===== src/rtl/cache_control_nway.sv =====
`default_nettype none
// ============================================================================
//  Module      : cache_control_nway
//  Description : N-way set-associative cache controller. Zero-wait hits in
//                IDLE; on a miss it latches a victim way, optionally writes
//                it back, refills the line and retries. Saturating hit/miss
//                performance counters.
//  Revision    : 1.0 - initial release
// ============================================================================
module cache_control_nway #(
  parameter int WAYS  = 4,
  parameter int CNT_W = 16,
  localparam int IW   = $clog2(WAYS)
) (
  input  logic             clk,
  input  logic             rst_n,
  input  logic             req,
  input  logic             readwrite,
  input  logic [WAYS-1:0]  hit,
  input  logic [WAYS-1:0]  valid,
  input  logic [WAYS-1:0]  dirty,
  input  logic [IW-1:0]    plru_victim,
  input  logic             pmem_resp,
  input  logic             count_clear,
  output logic [WAYS-1:0]  data_writeline,
  output logic [WAYS-1:0]  tag_write,
  output logic [WAYS-1:0]  valid_write,
  output logic [WAYS-1:0]  dirty_write,
  output logic             valid_in,
  output logic             dirty_in,
  output logic             wb_sel,
  output logic             lru_update,
  output logic [IW-1:0]    lru_way,
  output logic [IW:0]      adrmux_sel,
  output logic             pmem_read,
  output logic             pmem_write,
  output logic             cpu_resp,
  output logic [CNT_W-1:0] hit_count,
  output logic [CNT_W-1:0] miss_count
);

  typedef enum logic [2:0] {
    S_IDLE       = 3'd0,
    S_WRITE_BACK = 3'd1,
    S_STALL      = 3'd2,
    S_LOAD_LINE  = 3'd3,
    S_UPDATE     = 3'd4
  } state_t;

  localparam logic [WAYS-1:0] c_one_hot0 = {{(WAYS-1){1'b0}}, 1'b1};

  state_t           r_state;
  state_t           w_state_next;
  logic [IW-1:0]    r_victim;
  logic             r_was_miss;
  logic [CNT_W-1:0] r_hit_count;
  logic [CNT_W-1:0] r_miss_count;

  logic [IW-1:0]    w_hit_way;
  logic [IW-1:0]    w_free_way;
  logic             w_free_any;
  logic             w_hit_any;
  logic [IW-1:0]    w_miss_victim;
  logic             w_miss_wb;
  logic [WAYS-1:0]  w_hit_oh;
  logic [WAYS-1:0]  w_victim_oh;
  logic             w_idle_hit;
  logic             w_idle_miss;
  logic             w_hit_inc;
  logic             w_miss_inc;

  // Lowest-index hitting way and lowest-index invalid way (descending scan so
  // the last assignment is the lowest index).
  always_comb begin
    w_hit_way  = '0;
    w_free_way = '0;
    w_free_any = 1'b0;
    for (int i = WAYS - 1; i >= 0; i--) begin
      if (hit[i]) begin
        w_hit_way = IW'(i);
      end
      if (!valid[i]) begin
        w_free_way = IW'(i);
        w_free_any = 1'b1;
      end
    end
  end

  assign w_hit_any     = |hit;
  assign w_miss_victim = w_free_any ? w_free_way : plru_victim;
  assign w_miss_wb     = valid[w_miss_victim] & dirty[w_miss_victim];
  assign w_hit_oh      = c_one_hot0 << w_hit_way;
  assign w_victim_oh   = c_one_hot0 << r_victim;
  assign w_idle_hit    = (r_state == S_IDLE) && req && w_hit_any;
  assign w_idle_miss   = (r_state == S_IDLE) && req && !w_hit_any;
  assign w_hit_inc     = w_idle_hit && !r_was_miss;
  assign w_miss_inc    = (r_state == S_UPDATE);

  // State register, victim latch and the retry marker.
  always_ff @(posedge clk or negedge rst_n) begin
    if (!rst_n) begin
      r_state    <= S_IDLE;
      r_victim   <= '0;
      r_was_miss <= 1'b0;
    end else begin
      r_state <= w_state_next;
      if (w_idle_miss) begin
        r_victim <= w_miss_victim;
      end
      if (r_state == S_UPDATE) begin
        r_was_miss <= 1'b1;
      end else if (w_idle_hit) begin
        r_was_miss <= 1'b0;
      end
    end
  end

  // Next state and all control outputs; outputs are forced idle during reset.
  always_comb begin
    w_state_next   = r_state;
    data_writeline = '0;
    tag_write      = '0;
    valid_write    = '0;
    dirty_write    = '0;
    valid_in       = 1'b0;
    dirty_in       = 1'b0;
    wb_sel         = 1'b0;
    lru_update     = 1'b0;
    lru_way        = '0;
    adrmux_sel     = '0;
    pmem_read      = 1'b0;
    pmem_write     = 1'b0;
    cpu_resp       = 1'b0;
    case (r_state)
      S_IDLE: begin
        if (req && w_hit_any) begin
          cpu_resp   = rst_n;
          lru_update = rst_n;
          lru_way    = rst_n ? w_hit_way : '0;
          if (readwrite && rst_n) begin
            wb_sel         = 1'b1;
            dirty_in       = 1'b1;
            data_writeline = w_hit_oh;
            dirty_write    = w_hit_oh;
          end
        end else if (req) begin
          w_state_next = w_miss_wb ? S_WRITE_BACK : S_LOAD_LINE;
        end
      end
      S_WRITE_BACK: begin
        pmem_write = rst_n;
        adrmux_sel = rst_n ? ((IW+1)'(r_victim) + (IW+1)'(1)) : '0;
        if (pmem_resp) begin
          w_state_next = S_STALL;
        end
      end
      S_STALL: begin
        w_state_next = S_LOAD_LINE;
      end
      S_LOAD_LINE: begin
        pmem_read = rst_n;
        if (pmem_resp) begin
          w_state_next = S_UPDATE;
          if (rst_n) begin
            data_writeline = w_victim_oh;
            tag_write      = w_victim_oh;
            valid_write    = w_victim_oh;
            dirty_write    = w_victim_oh;
            valid_in       = 1'b1;
            lru_update     = 1'b1;
            lru_way        = r_victim;
          end
        end
      end
      S_UPDATE: begin
        w_state_next = S_IDLE;
      end
      default: begin
        w_state_next = S_IDLE;
      end
    endcase
  end

  // Saturating hit counter; a clear in the same cycle wins.
  always_ff @(posedge clk or negedge rst_n) begin
    if (!rst_n) begin
      r_hit_count <= '0;
    end else if (count_clear) begin
      r_hit_count <= '0;
    end else if (w_hit_inc && (r_hit_count != '1)) begin
      r_hit_count <= r_hit_count + CNT_W'(1);
    end
  end

  // Saturating miss counter, stepped once per completed refill.
  always_ff @(posedge clk or negedge rst_n) begin
    if (!rst_n) begin
      r_miss_count <= '0;
    end else if (count_clear) begin
      r_miss_count <= '0;
    end else if (w_miss_inc && (r_miss_count != '1)) begin
      r_miss_count <= r_miss_count + CNT_W'(1);
    end
  end

  assign hit_count  = r_hit_count;
  assign miss_count = r_miss_count;

endmodule
`default_nettype wire


===== config.mk =====
export PLATFORM = ihp-sg13g2
export DESIGN_NAME = cache_control_nway
export DESIGN_NICKNAME = d
export VERILOG_FILES = /design/src/rtl/cache_control_nway.sv
export SDC_FILE = /design/constraint.sdc
export NUM_CORES = 1
export LEC_CHECK = 0
export BUFFER_PORTS_ARGS = -buffer_cell sg13g2_buf_2
export CORE_ASPECT_RATIO = 1.25
export CORE_UTILIZATION = 53
export DETAILED_ROUTE_END_ITERATION = 10
export GPL_ROUTABILITY_DRIVEN = 0
export PLACE_DENSITY = 0.87
export SYNTH_ARGS = -nofsm -noshare
export SYNTH_HDL_FRONTEND = slang
export SYNTH_SLANG_ARGS = --single-unit

===== constraint.sdc =====
create_clock -name clk -period 1.9 [get_ports clk]
set_clock_uncertainty 0.1 [all_clocks]
set_input_delay 0.19 -clock clk [delete_from_list [all_inputs] [get_ports clk]]
set_output_delay 0.19 -clock clk [all_outputs]
set_load 0.02 [all_outputs]

==> qor.csv, run 1 <==
metric,value,unit
cts-root-buf,buf_4,
max_freq,580,MHz
vias,2156,
synth_mux_area_frac,0.0683,
synth_xor_area_frac,0.0341,
hold_viol,0,
power_density,365,mW/mm^2
min_period,1.72,ns
cap_violations,0,
clockBufferDepth,2,
rsz0062_at_grt,no,
drt_iter0_markers,173,
cts_tree,done,
ys_warn_count,1,
ir_worst_vdd,0.00254,V
maxSlewViolCount,0,
nets,387,
max_stage_delay,0.26,ns
clk_latency,0.22,ns
io_buffers,79,
placed_area,0.00491,mm^2
postCtsSetupBuffers,0,
synth_cells,278,
cts_hold_buf,0,
crit_fanout,8,
io_pins,80,
grt_pass1_vias,2136,
die_h,135,um
initial_core_util,0.543,
setup_viol,0,
synth-compound-area-share,0.0606,
antenna_cells,0,
wirelength,8830,um
clk_pin_slew,0.04,ns
crit_buf_inv,1,
cts_max_level,3,
synth_fp_nets,298,
max_slew_margin,0.865,
design.core.area,0.00783,mm^2
post_cts.resized_instances,0,
status,finished clean,
ant_nets,0,
critical_path_class,flop to output pin,
n_tap_cell,0,
cts.sinks,38,
min_path_type,input port to flop,
grt_pass1_wl,13700,um
dr.pass1.iters,4,
leakage,198,nW
crit_arrival,1.43,ns
numCtsBuffers,9,
die_area,0.0156,mm^2
grt_max_degree,9,
yosys.area_share.simple,0.329,
crit_required,1.61,ns
antenna_found_initial,0,
ys_types,30,
synth_comb_area_leader,simple AND/OR/NAND/NOR gates,
drc,0,
syn_avg_cell_area,15.3,um^2
avgRoutedWirePerCell,24.1,um
final_cell_area,0.00506,mm^2
num_rows,26,
cp_cell_sequence,"nor2_1, nand4_1, nor2_2, nand4_1, nand2b_1, buf_2",
critPathTopFamily,simple AND/OR/NAND/NOR gates,
tightest_slew,0.338,ns
yosysSeqAreaShare,0.438,
cp_slowest_cell,nand4_1,
drv_fanout,0,
synth_area,0.00425,mm^2
layout-drive-gt1-share,0.275,
routed_via_density,5.87,
ys_ff_latch,38,
end_kind,output pin,
grt_usage,0.0782,
cp-start-kind,flop,
finalSetupTns,0,ns
areaGrowthSynthToFinish,18.9,%
crit_top_cell,nand4_1,
gr-total-overflow,0,
fin_crit_sh,0.907,
place_hpwl,7130,um
die_w,115,um
==> flip-flops by register name (all words and copies together), names as in the netlist <==
register / count
miss_count: 16
r_state: 3
r_was_miss: 1
r_victim: 2
hit_count: 16
==> area by class of cell <==
class / instances / area, um^2
repair buffers: 97 / 849
clock buffers: 9 / 131
multi-input cells: 201 / 2100
flip-flops and latches: 38 / 1860
clock inverters: 2 / 10.9
inverters: 20 / 109
fillers: 402 / 2770
==> routing by layer <==
metal	vias to the layer above	GRT usage	wire (um)
Metal3	34	0.109	3780
Metal1	1156	-	-
Metal2	966	0.215	4870
Metal4	0	0	186
Metal5	-	0	0
==> cell families after synthesis <==
kind of cell	count (synthesis)
mux	16
flops	38
compound gates	27
buf+inv	39
xor+xnor	10
simple gates	148
==> synthesized netlist by cell type, drive strengths merged <==
library cell / n / area [um^2]
xnor2: 10 / 145
nand2: 20 / 145
and2: 2 / 18.1
nor3: 20 / 218
or4: 1 / 14.5
buf: 19 / 189
a221oi: 1 / 14.5
nand3: 4 / 36.3
nor2b: 12 / 109
a21oi: 12 / 109
nand3b: 1 / 12.7
a21o: 2 / 25.4
mux2: 16 / 290
nand2b: 7 / 63.5
nor2: 41 / 301
or2: 5 / 45.4
or3: 4 / 54.4
and3: 3 / 38.1
o21ai: 12 / 109
inv: 20 / 109
and4: 2 / 29.0
dfrbpq: 38 / 1860
nand4: 14 / 152
nor4: 12 / 163
==> worst reg2reg max path: cells and delay by family (launching register included) <==
family	cells	stage delay (ns)
AND/OR/NAND/NOR	4	0.80
flip-flops	1	0.24
multiplexers	1	0.18
buffers and inverters	1	0.15
==> path summary, 6_finish.rpt <==
path                               from  slack (ns)  cells past startpoint           endpoint
max                          r_state[1]        0.18                      6  data_writeline[2]
min                           pmem_resp        0.04                      2         r_state[0]
max reg2reg                hit_count[0]        0.31                      6      hit_count[13]
min reg2reg                  r_was_miss        0.21                      1         r_was_miss
max in group asynchronous         rst_n        0.70                      5      hit_count[15]
min in group asynchronous         rst_n        0.10                      1        r_victim[1]
==> per-stage QoR <==
| step | hold slack [ns] | cells | total power, mW | util | setup slack [ns] |
|---|---|---|---|---|---|
| final | 0.0354 | 367 | 1.84 | 0.646 | 0.176 |
| after floorplan | 0.166 | 278 | 1.40 | - | 0.309 |
| after global routing | 0.0215 | 367 | 1.92 | 0.646 | 0.0168 |
| after global placement | 0.197 | 356 | 1.49 | 0.627 | 0.366 |
| after CTS | 0.0260 | 367 | 1.86 | 0.646 | 0.129 |
| after detailed placement | 0.204 | 356 | 1.50 | 0.627 | 0.330 |
==> placed cells by master (no fill, tap or decap), types with 3 or more instances in the layout <==
cell and count:
a21oi_1 12, and3_1 3, buf_1 17, buf_2 80, buf_4 9, dfrbpq_1 38, inv_1 22, mux2_1 16
nand2_1 20, nand2b_1 7, nand3_1 4, nand4_1 14, nor2_1 39, nor2b_1 12, nor3_1 15, nor3_2 5
nor4_1 9, nor4_2 3, o21ai_1 12, or2_1 5, xnor2_1 10
==> where the power goes <==
part	internal, mW	switching [mW]
registers	1.16	0.0488
clock network	0.177	0.177
logic	0.115	0.170
total	1.45	0.395
No activity file was read; power rests on OpenSTA's default activity.
==> run 2, diff against run 1 <==
==> constraint.sdc (replaced) <==
create_clock -name clk -period 1.9 [get_ports clk]
set_clock_uncertainty 0.1 [all_clocks]
set_input_delay 0.38 -clock clk [delete_from_list [all_inputs] [get_ports clk]]
set_output_delay 0.38 -clock clk [all_outputs]
set_load 0.02 [all_outputs]
==> run 2 against run 1 <==
Global-route usage is essentially flat. Sequential power is essentially flat. Die area is the same. Via count grew 0.28%. Worst setup slack lost 0.055 ns. Hold slack gained 0.16 ns. Utilization grew 0.28 points. Clock-buffer cell count is the same. Combinational power grew 3%. Fmax shrank 3.1%. Critical path depth is the same. Total power grew 0.35%.
==> qor.csv, run 2 (synthesis gave the netlist of run 1 again) <==
metric,value,unit,change
timing.rr.end,miss_count[13],,
maxSlewViolCount,0,,unchanged
layout-drive-gt1-share,0.282,,+0.00664
num_rows,26,,unchanged
r2r_cells,5,,-1
gr-total-overflow,0,,unchanged
max_freq,562,MHz,-3.1%
die_h,135,um,unchanged
end_kind,output pin,,
crit_fanout,8,,unchanged
grt_max_degree,9,,unchanged
design.core.area,0.00783,mm^2,unchanged
die_w,115,um,unchanged
hp-start,count_clear,,
cts_max_level,3,,unchanged
clk_pin_slew,0.04,ns,about the same
io_pins,80,,unchanged
drt_iter0_markers,192,,+11%
tightest_slew,0.344,ns,+0.00623 ns
startpoint,r_state[1],,
cts_hold_buf,0,,unchanged
placed_area,0.00493,mm^2,+0.30%
r2r_start,miss_count[2],,
cp_cell_sequence,"nor2_1, nand4_1, nor2_2, nand4_1, nand2b_1, buf_2",,
fin_crit_sh,0.937,,+0.0292
crit_required,1.42,ns,-0.19 ns
place_hpwl,7130,um,about the same
reg2reg_setup_slack,0.29,ns,-0.02 ns
setup_viol,0,,unchanged
crit_top_cell,nand4_1,,
finalSetupTns,0,ns,unchanged
ir_worst_vdd,0.00398,V,+57%
clk_latency,0.22,ns,about the same
cts_tree,done,,
routed_via_density,5.86,,-0.27%
antenna_found_initial,0,,unchanged
rsz0062_at_grt,no,,
ant_nets,0,,unchanged
initial_core_util,0.543,,unchanged
final_common_cell,buf_2,,
die_area,0.0156,mm^2,unchanged
leakage,199,nW,+0.82%
crit_buf_inv,1,,unchanged
grt_pass1_vias,2124,,-0.56%
areaGrowthSynthToFinish,19.5,%,
clockBufferDepth,2,,unchanged
n_tap_cell,0,,unchanged
cp-start-kind,flop,,
wirelength,8720,um,-1.3%
max_stage_delay,0.25,ns,about the same
min_period,1.78,ns,+0.0555 ns
status,finished clean,,
crit_arrival,1.30,ns,-0.13 ns
drv_fanout,0,,unchanged
power_density,364,mW/mm^2,about the same
nets,389,,+0.52%
grt_pass1_wl,13600,um,-0.79%
avgRoutedWirePerCell,23.6,um,-1.8%
drc,0,,unchanged
max_slew_margin,0.863,,-0.00249
hold_viol,0,,unchanged
cts-root-buf,buf_4,,
whs_path_depth,2,,unchanged
dr.pass1.iters,4,,unchanged
cts.sinks,38,,unchanged
final_cell_mix,"82 x buf_2, 38 x nor2_1, 38 x dfrbpq_1",,
cap_violations,0,,unchanged
min_path_type,input port to flop,,
antenna_cells,0,,unchanged
fill_cells,407,,+1.2%
critical_path_class,flop to output pin,,
grt_usage,0.0777,,-0.000471
numCtsBuffers,9,,unchanged
setup_ws,0.120,ns,-0.0555 ns
cp_slowest_cell,dfrbpq_1,,
dp_slack,0.221,ns,-0.109 ns
critPathTopFamily,simple AND/OR/NAND/NOR gates,,
hold_end,hit_count[0],,
io_buffers,79,,unchanged
vias,2162,,+0.28%
final_cell_area,0.00508,mm^2,+0.43%
[run 2: cell count changes in the layout (fill, tap and decap cells not counted)]
| cell | before | now |
|---|---|---|
| nor2_2 | 2 | 3 |
| buf_2 | 80 | 82 |
| nor2_1 | 39 | 38 |
[run 2: through the flow]
step / utilization / hold slack [ns] / power (mW) / cells
detailed placement: 0.629 / 0.203 / 1.51 / 357
finish: 0.649 / 0.200 / 1.85 / 369
global placement: 0.629 / 0.199 / 1.50 / 357
floorplan: - / 0.190 / 1.40 / 278
CTS: 0.647 / 0.191 / 1.86 / 368
global route: 0.649 / 0.186 / 1.92 / 369
[run 2: power breakdown]
group / switching [mW] / internal (mW)
Combinational: 0.174 / 0.119
Clock: 0.173 / 0.176
Sequential: 0.0503 / 1.16
Total: 0.398 / 1.45
[run 2: repair_timing]
action / CTS / global route
gates resized for setup: 0 / 1
setup endpoints to repair: 0 / 9
setup buffers: 0 / 1
hold endpoints to repair: 0 / 0
[run 2: worst max-delay path by stage]
stage / endpoint / slack (ns) / cells past startpoint
6_report: data_writeline[1] / 0.12 / 6
3_5_place_dp: hit_count[10] / 0.22 / 7
4_1_cts: data_writeline[3] / 0.02 / 6
3_3_place_gp: hit_count[10] / 0.24 / 7
5_1_grt: dirty_write[1] / 0.00009 / 6
2_1_floorplan: dirty_write[1] / 0.07 / 6
[run 2: area by class of cell]
type | count | area, um^2 | area share
clock buffer | 9 | 131 | 0.0257
clock inverter | 2 | 10.9 | 0.00214
inverter | 20 | 109 | 0.0214
multi-input combinational | 201 | 2100 | 0.414
sequential | 38 | 1860 | 0.366
timing repair buffer | 99 | 867 | 0.171
[run 2: routing by layer]
metal	wire length, um	global-route usage	vias to the layer above
Metal1	-	-	1160
Metal5	3	0	-
Metal2	4790	0.210	949
Metal3	3660	0.111	51
Metal4	261	0.000304	2
==> run 3, diff against run 2 <==
- CORE_ASPECT_RATIO: 1.25 -> 1.1
- REMOVE_ABC_BUFFERS: default -> 1
==> run 3 against run 2 <==
Final area up 0.36%. Die area decreased by 0.21%. Largest cell class unchanged. Highest routed layer is now Metal4. Global-route usage about the same. Register-to-register slack is essentially flat. Sequential cell count stayed put. Sequential share of layout area shrank 0.13 points. First-iteration DRC count shrank 34%. Critical endpoint is now dirty_write[1].
==> qor.csv, run 3 (synthesis gave the netlist of run 1 again) <==
metric,value,unit,change
design.core.area,0.00771,mm^2,-1.6%
antenna_cells,0,,unchanged
final_common_cell,buf_2,,
cts-root-buf,buf_4,,
drt_iter0_markers,127,,-34%
layout-drive-gt1-share,0.274,,-0.00765
crit_arrival,1.28,ns,-0.02 ns
clk_pin_slew,0.04,ns,about the same
grt_pass1_wl,13400,um,-0.95%
die_h,129,um,-4.6%
hold_end,r_state[0],,
layoutNonFillerInstCount,372,,+0.81%
drv_fanout,0,,unchanged
setup_viol,0,,unchanged
whs,0.212,ns,+0.0113 ns
maxSlewViolCount,0,,unchanged
vias,2163,,+0.046%
nets,392,,+0.77%
r2r_start,hit_count[7],,
hp-start,pmem_resp,,
initial_core_util,0.552,,+0.00869
switchingPower,0.403,mW,+1.2%
clockBufferDepth,2,,unchanged
critical_path_class,flop to output pin,,
avgRoutedWirePerCell,22.8,um,-3.6%
whs_path_depth,2,,unchanged
die_area,0.0155,mm^2,-0.21%
fill_cells,414,,+1.7%
r2r_cells,6,,+1
dp.cells,358,,+0.28%
gr-total-overflow,0,,unchanged
status,finished clean,,
grt_usage,0.0781,,+0.000381
cts_max_level,3,,unchanged
tightest_slew,0.320,ns,-0.0244 ns
grt_max_degree,9,,unchanged
dr.pass1.iters,4,,unchanged
p_seq_frac,0.650,,-0.002
die_w,120,um,+4.6%
cts_tree,done,,
combPwrFrac,0.159,,about the same
setup_ws,0.142,ns,+0.0214 ns
cts.sinks,38,,unchanged
clk_latency,0.23,ns,about the same
cap_violations,0,,unchanged
fin_crit_sh,0.925,,-0.0112
end_kind,output pin,,
num_rows,24,,-7.7%
max_slew_margin,0.872,,+0.00975
leakage,186,nW,-6.9%
final_cell_mix,"80 x buf_2, 38 x nor2_1, 38 x dfrbpq_1",,
max_freq,569,MHz,+1.2%
timing.rr.end,hit_count[5],,
cp-start-kind,flop,,
dp_slack,0.150,ns,-0.0709 ns
min_period,1.76,ns,-0.0214 ns
ir_worst_vdd,0.00396,V,-0.46%
wirelength,8470,um,-2.9%
clock_power_share,0.191,,+0.002
io_pins,80,,unchanged
crit_fanout,8,,unchanged
min_path_type,input port to flop,,
areaGrowthSynthToFinish,19.9,%,
hold_viol,0,,unchanged
numCtsBuffers,9,,unchanged
antenna_found_initial,0,,unchanged
place_hpwl,6900,um,-3.3%
grt_pass1_vias,2134,,+0.47%
crit_required,1.42,ns,about the same
routed_via_density,5.81,,-0.76%
io_buffers,79,,unchanged
intPower,1.45,mW,+0.12%
drc,0,,unchanged
reg2reg_setup_slack,0.30,ns,about the same
power_density,364,mW/mm^2,about the same
cts_hold_buf,0,,unchanged
n_tap_cell,0,,unchanged
swShare,0.217,,+0.00188
ant_nets,0,,unchanged
-- run 3: changes by cell type in the layout (fill, tap and decap cells not counted) --
cell / previous run / this run
buf_2: 82 / 80
buf_1: 17 / 22
-- run 3: power by group through the flow --
stage	Sequential, mW	Clock (mW)	Combinational [mW]
floorplan	1.21	0	0.164
global placement	1.22	0	0.280
detailed placement	1.22	0	0.289
CTS	1.21	0.362	0.291
global route	1.21	0.398	0.324
finish	1.21	0.354	0.295
-- run 3: what timing repair did --
item,4_1_cts,5_1_grt
resized for setup,1,1
setup buffers,0,3
setup endpoints to repair,4,6
pin swaps,0,2
-- run 3: worst max path at each step --
stage / startpoint / endpoint / slack, ns / depth (start not counted)
finish: r_state[1] / dirty_write[1] / 0.14 / 6
global route: r_state[1] / dirty_write[1] / -0.003 / 6
CTS: r_state[1] / dirty_write[1] / 0.05 / 6
detailed placement: rst_n / dirty_write[0] / 0.15 / 6
global placement: rst_n / dirty_write[0] / 0.17 / 6
floorplan: rst_n / data_writeline[1] / -0.06 / 5
-- run 3: metrics by stage --
stage	total power, mW	utilization	instance area [um^2]	TNS, ns
after floorplan	1.38	-	4060	-0.357
after global placement	1.50	0.639	4930	0
after detailed placement	1.51	0.639	4930	0
after CTS	1.86	0.658	5070	0
after global routing	1.94	0.661	5100	-0.00317
final	1.86	0.661	5100	0
-- run 3: layer usage --
metal,global-route usage,wire length [um],up-vias
Metal3,0.103,3260,40
Metal1,-,-,1170
Metal2,0.224,5080,953
Metal5,0,0,-
Metal4,0,129,0
-- run 3: final cells by class --
cell class | instances | area (um^2) | area share
clock buffer | 9 | 131 | 0.0256
sequential | 38 | 1860 | 0.365
timing repair buffer | 102 | 885 | 0.174
inverter | 20 | 109 | 0.0214
multi-input combinational | 201 | 2100 | 0.412
clock inverter | 2 | 10.9 | 0.00214
-- run 3: critical path, cell delays in order, from the launching register on --
cell and delay [ns]:
dfrbpq_1 0.24, nor2_2 0.11, nand4_1 0.19, nor2_2 0.16, nand4_1 0.15, nand2b_1 0.08
buf_2 0.11
